===== src/rtl/fetch_unit_pkg.sv =====
// Shared definitions for the fetch stage; the future decode/control stage
// reuses the state encodings and bus widths.
package fetch_unit_pkg;

    localparam int INST_W = 16;
    localparam int ADDR_W = 16;

    localparam logic [ADDR_W-1:0] DEFAULT_RESET_PC = 16'h0000;

    typedef enum logic [1:0] {
        ST_FETCH = 2'b00,
        ST_ISSUE = 2'b01,
        ST_HOLD  = 2'b10
    } fetch_state_e;

    // Instructions are halfword aligned: force bit 0 of a target address low.
    function automatic logic [ADDR_W-1:0] align_pc(input logic [ADDR_W-1:0] addr);
        return addr & {{(ADDR_W-1){1'b1}}, 1'b0};
    endfunction

endpackage


===== src/rtl/fetch_unit_if.sv =====
// Instruction memory request/ready bus between the fetch stage (master)
// and instruction memory (slave).
interface fetch_unit_if;
    import fetch_unit_pkg::*;

    logic              mem_req;
    logic [ADDR_W-1:0] mem_addr;
    logic              mem_ready;
    logic [INST_W-1:0] mem_rdata;

    modport master (
        output mem_req,
        output mem_addr,
        input  mem_ready,
        input  mem_rdata
    );

    modport slave (
        input  mem_req,
        input  mem_addr,
        output mem_ready,
        output mem_rdata
    );

endinterface


===== src/rtl/fetch_unit.sv =====
// Instruction fetch stage: owns the program counter, fetches one 16-bit
// instruction per request/ready handshake and hands it to the instruction
// register with a one-cycle write strobe. Stall holds a captured
// instruction; redirect reloads the PC and drops anything in flight.
module fetch_unit
    import fetch_unit_pkg::*;
#(
    parameter logic [ADDR_W-1:0] RESET_PC = DEFAULT_RESET_PC,
    parameter int unsigned       PC_STEP  = 2
) (
    input  logic              clk,
    input  logic              reset,
    input  logic              stall,
    input  logic              redirect,
    input  logic [ADDR_W-1:0] redirect_addr,
    fetch_unit_if.master      mem_bus,
    output logic [INST_W-1:0] ir_data,
    output logic              ir_write,
    output logic [ADDR_W-1:0] pc,
    output logic [ADDR_W-1:0] inst_pc
);

    fetch_state_e      state_q, state_d;
    logic              run_q;
    logic [ADDR_W-1:0] pc_q, pc_d;
    logic [ADDR_W-1:0] inst_pc_q, inst_pc_d;
    logic [INST_W-1:0] ir_data_q, ir_data_d;
    logic              fetch_done;

    // A fetch completes only while the request is actually on the bus.
    assign fetch_done = run_q && (state_q == ST_FETCH) && mem_bus.mem_ready;

    // Next-state and datapath decode; redirect overrides everything else.
    always_comb begin
        // NOTE: every signal gets a default before the case so no path leaves
        // it unassigned, which would otherwise infer a latch.
        state_d   = state_q;
        pc_d      = pc_q;
        inst_pc_d = inst_pc_q;
        ir_data_d = ir_data_q;

        case (state_q)
            ST_FETCH: begin
                if (fetch_done) begin
                    ir_data_d = mem_bus.mem_rdata;
                    inst_pc_d = pc_q;
                    pc_d      = pc_q + ADDR_W'(PC_STEP);
                    state_d   = stall ? ST_HOLD : ST_ISSUE;
                end
            end
            ST_ISSUE: state_d = ST_FETCH;
            ST_HOLD: begin
                if (!stall) begin
                    state_d = ST_ISSUE;
                end
            end
            default: state_d = ST_FETCH;
        endcase

        // Data returned alongside a redirect is dropped: capture regs keep
        // their old contents and the FSM restarts fetching at the new target.
        if (redirect) begin
            state_d   = ST_FETCH;
            pc_d      = align_pc(redirect_addr);
            inst_pc_d = inst_pc_q;
            ir_data_d = ir_data_q;
        end
    end

    // State, PC and capture registers; run_q keeps the request low for the
    // first cycle after reset releases.
    always_ff @(posedge clk or negedge reset) begin
        if (!reset) begin
            state_q   <= ST_FETCH;
            run_q     <= 1'b0;
            pc_q      <= RESET_PC;
            inst_pc_q <= RESET_PC;
            ir_data_q <= '0;
        end else begin
            // NOTE: non-blocking assignments so every register samples the
            // pre-edge values, independent of statement order.
            state_q   <= state_d;
            run_q     <= 1'b1;
            pc_q      <= pc_d;
            inst_pc_q <= inst_pc_d;
            ir_data_q <= ir_data_d;
        end
    end

    assign mem_bus.mem_req  = run_q && (state_q == ST_FETCH);
    assign mem_bus.mem_addr = pc_q;
    assign ir_write         = (state_q == ST_ISSUE);
    assign ir_data          = ir_data_q;
    assign pc               = pc_q;
    assign inst_pc          = inst_pc_q;

endmodule


===== src/flat_wrapper.sv =====
// flat-port wrapper written by rule: the top's interface ports become plain ports
module fetch_unit_flat import fetch_unit_pkg::*;
#(
    parameter logic [ADDR_W-1:0] RESET_PC = DEFAULT_RESET_PC,
    parameter int unsigned       PC_STEP  = 2
)
  (clk, reset, stall, redirect, redirect_addr, ir_data, ir_write, pc, inst_pc, mem_bus_mem_req, mem_bus_mem_addr, mem_bus_mem_ready, mem_bus_mem_rdata);
  fetch_unit_if mem_bus_i ();
  input  logic clk;
  input  logic reset;
  input  logic stall;
  input  logic redirect;
  input  logic [ADDR_W-1:0] redirect_addr;
  output logic [INST_W-1:0] ir_data;
  output logic ir_write;
  output logic [ADDR_W-1:0] pc;
  output logic [ADDR_W-1:0] inst_pc;
  output wire logic [$bits(mem_bus_i.mem_req)-1:0] mem_bus_mem_req;
  output wire logic [$bits(mem_bus_i.mem_addr)-1:0] mem_bus_mem_addr;
  input wire logic [$bits(mem_bus_i.mem_ready)-1:0] mem_bus_mem_ready;
  input wire logic [$bits(mem_bus_i.mem_rdata)-1:0] mem_bus_mem_rdata;
  assign mem_bus_mem_req = mem_bus_i.mem_req;
  assign mem_bus_mem_addr = mem_bus_i.mem_addr;
  assign mem_bus_i.mem_ready = mem_bus_mem_ready;
  assign mem_bus_i.mem_rdata = mem_bus_mem_rdata;
  fetch_unit #(.RESET_PC(RESET_PC), .PC_STEP(PC_STEP)) u_core (.clk(clk), .reset(reset), .stall(stall), .redirect(redirect), .redirect_addr(redirect_addr), .mem_bus(mem_bus_i), .ir_data(ir_data), .ir_write(ir_write), .pc(pc), .inst_pc(inst_pc));
endmodule

===== config.mk =====
export PLATFORM = asap7
export DESIGN_NAME = fetch_unit_flat
export DESIGN_NICKNAME = d
export VERILOG_FILES = /design/src/rtl/fetch_unit_pkg.sv /design/src/rtl/fetch_unit_if.sv /design/src/rtl/fetch_unit.sv /design/src/flat_wrapper.sv
export SDC_FILE = /design/constraint.sdc
export NUM_CORES = 1
export LEC_CHECK = 0
export BUFFER_PORTS_ARGS = -buffer_cell BUFx2_ASAP7_75t_R
export CORE_UTILIZATION = 37
export CORNER = TC
export DETAILED_ROUTE_END_ITERATION = 10
export HOLD_SLACK_MARGIN = 15.0
export MAX_ROUTING_LAYER = M5
export PLACE_DENSITY = 0.67
export SYNTH_ARGS = -nofsm -noshare
export SYNTH_HDL_FRONTEND = slang
export SYNTH_SLANG_ARGS = --single-unit
export TNS_END_PERCENT = 100

===== constraint.sdc =====
# times in ps, capacitances in fF
create_clock -name clk -period 250 [get_ports clk]
set_clock_uncertainty 15 [all_clocks]
set_input_delay 37.5 -clock clk [delete_from_list [all_inputs] [get_ports clk]]
set_output_delay 37.5 -clock clk [all_outputs]
set_load 1 [all_outputs]

# Yosys cells after proc, flatten, opt, wreduce, memory -nomap -nowiden
# Index checks and enable logic that the tools add are counted.
[word_totals]
register_bits = 51
inputBits = 37
elab_cells = 27
output_inout_bits = 66
[classes]
reduce_logical = 8
bitwise_logic = 1
muxes = 8
eq_ne = 4
add_sub_neg = 1
[ops]
columns = ["operator", "count"]
rows = [
  ["16-bit two-way mux", 3],
  ["16-bit by 2-bit adder with 16-bit output, second input constant", 1],
  ["2-bit two-way mux", 4],
  ["2-bit one-hot mux with 2 select lines", 1],
  ["2-bit AND reduction", 2],
  ["2-bit nonzero test", 2],
  ["3-bit by 2-bit != test with 1-bit output, second input constant", 1],
  ["3-bit != test, second input constant", 1],
  ["3-bit AND reduction", 1],
  ["2-bit by 1-bit equality test with 1-bit output, second input constant", 1],
  ["2-bit equality test, second input constant", 1],
  ["1-bit logical AND", 2],
  ["2-bit zero test", 1],
  ["1-bit NOT", 1],
]

# Longest topological paths before layout
# Gate-level depths: netlist (run 1).
[logic_depth]
word_depth = 6
mapped_depth = 7
ltp_nobuf = 4

# Least setup slack after synthesis (run 1)
# No wires, ideal clock.
[synth_path]
path_kind = "reg-to-reg"
startpoint = "reg u_core.pc_q[4] (netlist: u_core.mem_bus.mem_addr[4])"
endpoint = "reg u_core.pc_q[14] (netlist: u_core.mem_bus.mem_addr[14])"
t_arrival_ps = 261.9
setup_ps = 7.7
path_buffers = 2
path_stages_with_launch = 7
period_less_slack_ps = 284.6
setup_slack_ps = -34.6
required_ps = 227.3
cell_sequence = "DFFASRHQNx1 OR4x1 BUFx6f OR4x1 BUFx6f OR5x1 AND3x2"
[synth_via]
elab_chain_len = 4
[synth_lines]
columns = ["item", "line_no", "rtl"]
rows = [
  ["from (decl)", "fetch_unit.sv:25", "logic [ADDR_W-1:0] pc_q, pc_d;"],
  ["from (signal assigned)", "fetch_unit.sv:84", "pc_q <= pc_d;"],
  ["16-bit by 2-bit adder with 16-bit output", "fetch_unit.sv:47", "pc_d = pc_q + ADDR_W'(PC_STEP);"],
  ["16-bit two-way mux", "fetch_unit.sv:44", "if (fetch_done) begin"],
  ["16-bit two-way mux", "fetch_unit.sv:42", "case (state_q)"],
  ["16-bit two-way mux", "fetch_unit.sv:62", "if (redirect) begin"],
]
# No other way between the ends. The select of a mux whose other input is x is not followed.
# A chain may end at the register's enable or synchronous reset.

# Worst setup path in the final report (run 1)
[layout_path]
startpoint = "reg u_core.run_q"
endpoint = "out mem_bus_mem_req"
[layout_via]
elab_chain_len = 1
[layout_lines]
columns = ["item", "line_no", "rtl"]
rows = [
  ["from (decl)", "fetch_unit.sv:24", "logic run_q;"],
  ["from (signal assigned)", "fetch_unit.sv:75", "run_q <= 1'b0;"],
  ["from (signal assigned)", "fetch_unit.sv:83", "run_q <= 1'b1;"],
  ["1-bit logical AND", "fetch_unit.sv:90", "assign mem_bus.mem_req = run_q && (state_q == ST_FETCH);"],
  ["to (decl)", "flat_wrapper.sv:18", "output wire logic [$bits(mem_bus_i.mem_req)-1:0] mem_bus_mem_req;"],
]
# No other way between the ends.

==> results.py, run 1 <==
metrics = {
    "worst_setup_path": {
        "start_kind": "flop",
        "crit_type": "flop to output port",
        "crit_arrival_ps": 210,
        "rr_worst_depth": 5,
        "r2r_start": "u_core.mem_bus.mem_addr[2]$_DFFE_PN0P_",
        "end_kind": "output port",
        "rrSetupSlack_ps": -10,
        "crit_fanout": 2,
        "reg2reg_to": "u_core.mem_bus.mem_addr[13]$_DFFE_PN0P_",
        "cp_cell_sequence": "INVx1 > BUFx3 > AND3x1 > BUFx3",
        "cp.required_ps": 198,
        "path_buf_inv": 3,
        "crit_path_top_delay_cell": "DFFASRHQNx1",
        "max_stage_delay_ps": 69,
        "cp_common_cell": "BUFx3",
        "cp_top_family": "flip-flops",
    },
    "timing": {
        "fin_crit_ps": 263,
        "finalCritPeriodShare": 1.05,
        "slew_viol_final": 0,
        "hold_violations": 0,
        "setup_violations": 20,
        "slew_headroom": 0.553,
        "fmax_mhz": 3810,
        "rsz0062_at_grt": "yes",
        "setup_slack_ps": -12.5,
        "worst_pin_slew_ps": 143,
    },
    "global_routing": {
        "grt-ovfl-total": 0,
        "grt_pass1_vias": 3273,
        "track_usage": 0.0983,
        "grt_pass1_wl_mm": 1.46,
        "grt_max_degree": 32,
    },
    "synth": {
        "yosysTopAreaCell": "DFFASRHQNx1",
        "yosysWarnings": 1,
        "synth_top_area_frac": 0.484,
        "netlist_area_um2": 38.4,
        "ys_ff_latch": 49,
        "yosys.cell_count.top_type": "INVx1",
        "synth_cell_types": 33,
        "synth_ff_type": "DFFASRHQNx1",
        "avgSynthCellArea_um2": 0.139,
        "synth-async-reset-ratio": 1.00,
        "syn_inst": 277,
        "netlist_top_cells_area": "DFFASRHQNx1 48%, AND2x2 6.2%, INVx1 5.9%, OA21x2 5.1%, AO21x1 5.0%",
        "ys_top_cells_by_count": "52 x INVx1, 49 x DFFASRHQNx1, 27 x AND2x2",
        "yosysSeqAreaShare": 0.484,
    },
    "floorplan": {
        "dieHeight_um": 12.2,
        "pin_count": 103,
        "rows": 37,
        "die_w_um": 12.2,
        "core_um2": 101,
        "initial_utilization": 0.378,
        "die-area_um2": 148,
    },
    "place": {
        "port_buffers": 98,
        "dp_hpwl_um": 667,
        "gp_congestion": 0.621,
        "dp.cells": 498,
    },
    "status": {
        "violations": "setup timing",
        "status": "finished, violations left",
    },
    "clock_tree": {
        "numCtsBuffers": 5,
        "clk_pin_slew_worst_paths_ps": 46,
        "numClockSinks": 49,
        "cts_tree": "done",
        "cts_root_buf": "BUFx2",
        "clock_path_buffers": 2,
        "clkLatencyLatePin_ps": 59,
        "htreeDepth": 2,
    },
    "detailed_routing": {
        "dr.pass1.iters": 4,
        "drc": 0,
        "vias": 3452,
        "routed_wl_um": 977,
        "drtAntennaViolNets": 0,
        "wl_per_cell_um": 1.61,
        "via_per_inst": 5.68,
        "drt_iter0_drc": 75,
    },
    "power": {
        "power_uw": 632,
        "ir_drop_v": 0.00430,
        "p_leak_uw": 0.0467,
        "powerDensity_nw_per_um2": 10400,
    },
    "finish": {
        "drive_gt1_frac": 0.594,
        "fin_nets": 570,
        "instances_no_fill": 608,
        "area_delta_synth_final_pct": 57.9,
        "antenna_cells": 0,
        "final_core_util": 0.597,
    },
    "min_path": {
        "holdPathStages": 5,
        "hold_path_end": "u_core.mem_bus.mem_addr[4]$_DFFE_PN0P_",
        "min_from": "redirect_addr[4]",
        "hold_path_class": "primary input to flop",
    },
    "flow_run": {
        "max_cap_violations": 0,
    },
}
## layer usage
metal	vias up	GRT usage	routed length (µm)
M1	1331	-	-
M3	244	0.151	469
M6	0	-	0
M4	87	0.0176	96
M2	1790	0.163	333
M5	0	0.0387	77
M7	-	-	0
## layout by cell type, fill, tap and decap left out, types with 3 or more instances in the layout
master | netlist | final
BUFx2 | 26 | 172
BUFx3 | 4 | 51
TIEHIx1 | 1 | 50
DFFASRHQNx1 | 49 | 49
INVx1 | 52 | 41
AO21x1 | 22 | 22
AND2x2 | 27 | 21
OA21x2 | 19 | 19
NAND2x1 | 18 | 18
BUFx6f | 2 | 11
INVx2 | 1 | 9
AO31x2 | 7 | 7
AND2x4 | 0 | 6
OR4x1 | 7 | 6
OR5x1 | 4 | 4
OR3x1 | 5 | 4
AND3x1 | 3 | 3
OAI21x1 | 3 | 3
AND4x1 | 3 | 3
XNOR2x2 | 3 | 3
TIELOx1 | 1 | 3
## how the worst max path moves through the flow
stage / startpoint / end / slack, ps / depth (start not counted)
6_report: u_core.run_q$_DFF_PN0_ / mem_bus_mem_req / -13 / 4
5_1_grt: u_core.state_q[0]$_DFFE_PN0P_ / mem_bus_mem_req / -20 / 3
4_1_cts: u_core.run_q$_DFF_PN0_ / mem_bus_mem_req / -13 / 4
3_5_place_dp: u_core.mem_bus.mem_addr[8]$_DFFE_PN0P_ / u_core.mem_bus.mem_addr[14]$_DFFE_PN0P_ / -5 / 4
3_3_place_gp: u_core.mem_bus.mem_addr[2]$_DFFE_PN0P_ / u_core.mem_bus.mem_addr[6]$_DFFE_PN0P_ / -5 / 5
2_1_floorplan: u_core.mem_bus.mem_addr[4]$_DFFE_PN0P_ / u_core.mem_bus.mem_addr[14]$_DFFE_PN0P_ / -26 / 6
## flip-flops by register name, summed over array words and instances, names as in the netlist
name	cells
u_core.ir_data	16
u_core.state_q	2
u_core.run_q	1
u_core.inst_pc	15
u_core.mem_bus.mem_addr	15
## kinds of logic (layout without fill, tap and decap cells)
logic type	Yosys count	after routing	share of synthesized area
other cells	2	53	0.00228
buf+inv	85	290	0.127
simple gates	78	79	0.190
flops	49	49	0.484
xor+xnor	4	4	0.0171
compound gates	59	59	0.180
## through the flow
stage	setup slack [ps]	hold WS [ps]	cell area (µm²)	setup TNS (ps)
floorplan	-25.9	1.34	40.7	-80.0
global placement	-4.56	42.9	50.2	-8.73
detailed placement	-5.15	43.1	50.2	-14.7
CTS	-13.3	15.2	57.0	-217
global route	-20.4	16.4	60.6	-198
finish	-12.5	18.9	60.6	-99.1
## layout make-up
class                      count  area, µm²
clock buffer                   7      0.773
clock inverter                 1     0.0875
fill                         557       40.8
inverter                      53       2.55
multi-input combinational    142       15.9
sequential                    49       18.6
tap                           74       2.16
tie                           53       2.32
timing repair buffer         229       18.2
## worst reg2reg max path, stage by stage, from the launching register on
cell	delay, ps
DFFASRHQNx1	70
OR4x1	47
BUFx6f	24
OR3x1	38
OR5x1	44
AO31x2	22
## report_power, final
group          leakage [µW]  internal [µW]  total, µW  switching (µW)
registers           0.00858            239        253            14.1
clock network       0.00106           55.9        132            76.2
logic                0.0371            136        246             110
## repair_timing
item,CTS,global route
resized for setup,16,33
pin swaps,9,10
gates cloned,0,4
setup buffers,6,22
hold buffers,69,2
hold endpoints to repair,82,2
endpoints found under the setup margin,48,60
Power figures use the tool's default switching activity.
==> run 2: changes to the inputs <==
--- a/config.mk
+++ b/config.mk
@@ -10,7 +10,6 @@
 export CORNER = TC
 export DETAILED_ROUTE_END_ITERATION = 10
 export HOLD_SLACK_MARGIN = 15.0
-export MAX_ROUTING_LAYER = M5
 export PLACE_DENSITY = 0.67
 export SYNTH_ARGS = -nofsm -noshare
 export SYNTH_HDL_FRONTEND = slang
==> run 2 against run 1 <==
Compared with the run above: sequential share of layout area is 0.18 points lower; critical endpoint is now u_core.inst_pc[2]$_DFFE_PN0P_; the flow still finishes with violations (setup timing); cell area is 0.58% higher; sequential cell count stayed put; utilization is 0.34 points higher; non-clock buffer count is 5 higher; die area stayed put; highest routed layer unchanged; combinational power is 2% higher.
==> results.py, run 2 (synthesis gave the netlist of run 1 again) <==
metrics = {
    "min_path": {
        "min_from": "redirect_addr[2]",
        "hold_path_end": "u_core.mem_bus.mem_addr[2]$_DFFE_PN0P_",
        "hold_path_class": "primary input to flop",
        "holdPathStages": 5,
    },
    "clock_tree": {
        "clkLatencyLatePin_ps": 59,
        "numClockSinks": 49,
        "htreeDepth": 2,
        "clk_pin_slew_worst_paths_ps": 44,
        "numCtsBuffers": 5,
        "cts_tree": "done",
        "cts_root_buf": "BUFx2",
        "clock_path_buffers": 2,
    },
    "floorplan": {
        "core_um2": 101,
        "rows": 37,
        "initial_utilization": 0.378,
        "die_w_um": 12.2,
        "pin_count": 103,
        "dieHeight_um": 12.2,
        "die-area_um2": 148,
    },
    "power": {
        "p_leak_uw": 0.0473,
        "powerDensity_nw_per_um2": 10400,
        "ir_drop_v": 0.00408,
    },
    "place": {
        "port_buffers": 98,
        "dp_hpwl_um": 667,
        "post-place-ws_ps": -5.04,
        "gp_congestion": 0.549,
    },
    "finish": {
        "area_delta_synth_final_pct": 58.8,
        "layout_commonest_cell": "BUFx2",
        "final_cell_mix": "174 x BUFx2, 54 x BUFx3, 50 x TIEHIx1, 49 x DFFASRHQNx1, 41 x INVx1",
        "fin_nets": 574,
        "drive_gt1_frac": 0.599,
        "largest_reg_flops": 16,
        "antenna_cells": 0,
    },
    "timing": {
        "slew_headroom": 0.574,
        "fin_crit_ps": 265,
        "rsz0062_at_grt": "yes",
        "worst_pin_slew_ps": 136,
        "finalSetupTns_ps": -233,
        "setup_violations": 33,
        "setup_slack_ps": -15.0,
        "finalCritPeriodShare": 1.06,
        "hold_violations": 0,
        "slew_viol_final": 0,
        "fmax_mhz": 3770,
    },
    "worst_setup_path": {
        "crit_arrival_ps": 293,
        "end_kind": "flop",
        "max_stage_delay_ps": 79,
        "reg2reg_to": "u_core.inst_pc[2]$_DFFE_PN0P_",
        "crit_fanout": 12,
        "cp_cell_sequence": "BUFx3 > AND5x2 > BUFx3 > BUFx6f > NAND2x1 > OA21x2",
        "crit_type": "flop to flop",
        "cp_common_cell": "BUFx3",
        "rr_worst_depth": 6,
        "rrSetupSlack_ps": -15,
        "r2r_start": "u_core.state_q[0]$_DFFE_PN0P_",
        "crit_path_top_delay_cell": "DFFASRHQNx1",
        "cp.required_ps": 278,
        "start_kind": "flop",
    },
    "global_routing": {
        "grt_pass1_vias": 3292,
        "grt_max_degree": 32,
        "grt_pass1_wl_mm": 1.46,
        "track_usage": 0.0757,
        "grt-ovfl-total": 0,
    },
    "detailed_routing": {
        "vias": 3425,
        "routed_wl_um": 977,
        "dr.pass1.iters": 4,
        "drtAntennaViolNets": 0,
        "wl_per_cell_um": 1.60,
        "via_per_inst": 5.60,
        "drc": 0,
        "drt_iter0_drc": 23,
    },
    "status": {
        "status": "finished, violations left",
        "violations": "setup timing",
    },
    "flow_run": {
        "max_cap_violations": 0,
    },
}
[run 2: per-layer routing]
layer	vias up	track usage	wire, µm
M4	76	0.0211	86
M2	1784	0.155	330
M1	1335	-	-
M7	-	0	0
M6	0	0	0
M3	230	0.158	495
M5	0	0.0373	65
[run 2: worst max-delay path, delay by kind of cell, from the launching register on]
kind / cells / cell delay (ps)
buf+inv: 3 / 79
flops: 1 / 79
compound gates: 1 / 22
simple gates: 2 / 52
[run 2: area by class of cell]
type                    instances  area (µm²)
fillers                       536        40.5
repair buffers                234        18.6
flip-flops and latches         49        18.6
multi-input cells             141        15.9
inverters                      53        2.55
tie cells                      53        2.32
well taps                      74        2.16
clock buffers                   7       0.773
clock inverters                 1      0.0875
[run 2: per-stage QoR]
step,hold WS [ps],util,power [µW],std cells,area (µm²)
finish,19.9,0.601,635,612,60.9
global route,15.8,0.601,659,612,60.9
CTS,16.2,0.565,616,583,57.3
global placement,42.8,0.495,462,498,50.2
detailed placement,43.2,0.495,464,498,50.2
floorplan,1.34,-,384,328,40.7
[run 2: how the worst max path moves through the flow]
stage,startpoint,end,depth (start not counted)
after floorplan,u_core.mem_bus.mem_addr[4]$_DFFE_PN0P_,u_core.mem_bus.mem_addr[14]$_DFFE_PN0P_,6
after global placement,u_core.mem_bus.mem_addr[2]$_DFFE_PN0P_,u_core.mem_bus.mem_addr[6]$_DFFE_PN0P_,5
after detailed placement,u_core.mem_bus.mem_addr[2]$_DFFE_PN0P_,u_core.mem_bus.mem_addr[6]$_DFFE_PN0P_,5
after CTS,u_core.run_q$_DFF_PN0_,mem_bus_mem_req,4
after global routing,u_core.state_q[0]$_DFFE_PN0P_,u_core.inst_pc[2]$_DFFE_PN0P_,6
final,u_core.state_q[0]$_DFFE_PN0P_,u_core.inst_pc[2]$_DFFE_PN0P_,6
[run 2: power breakdown]
part           leakage, µW  switching (µW)  total, µW  internal, µW
Combinational       0.0377             111        250           138
Sequential         0.00858            14.1        253           239
Clock              0.00106            76.3        132          55.9
[run 2: repair_timing]
action                     4_1_cts  5_1_grt
hold endpoints to repair        82        3
setup endpoints to repair       49       61
cloned                           0        3
gates resized for setup         17       33
setup buffers                    7       24
pin swaps                        8       20
hold buffers                    70        3
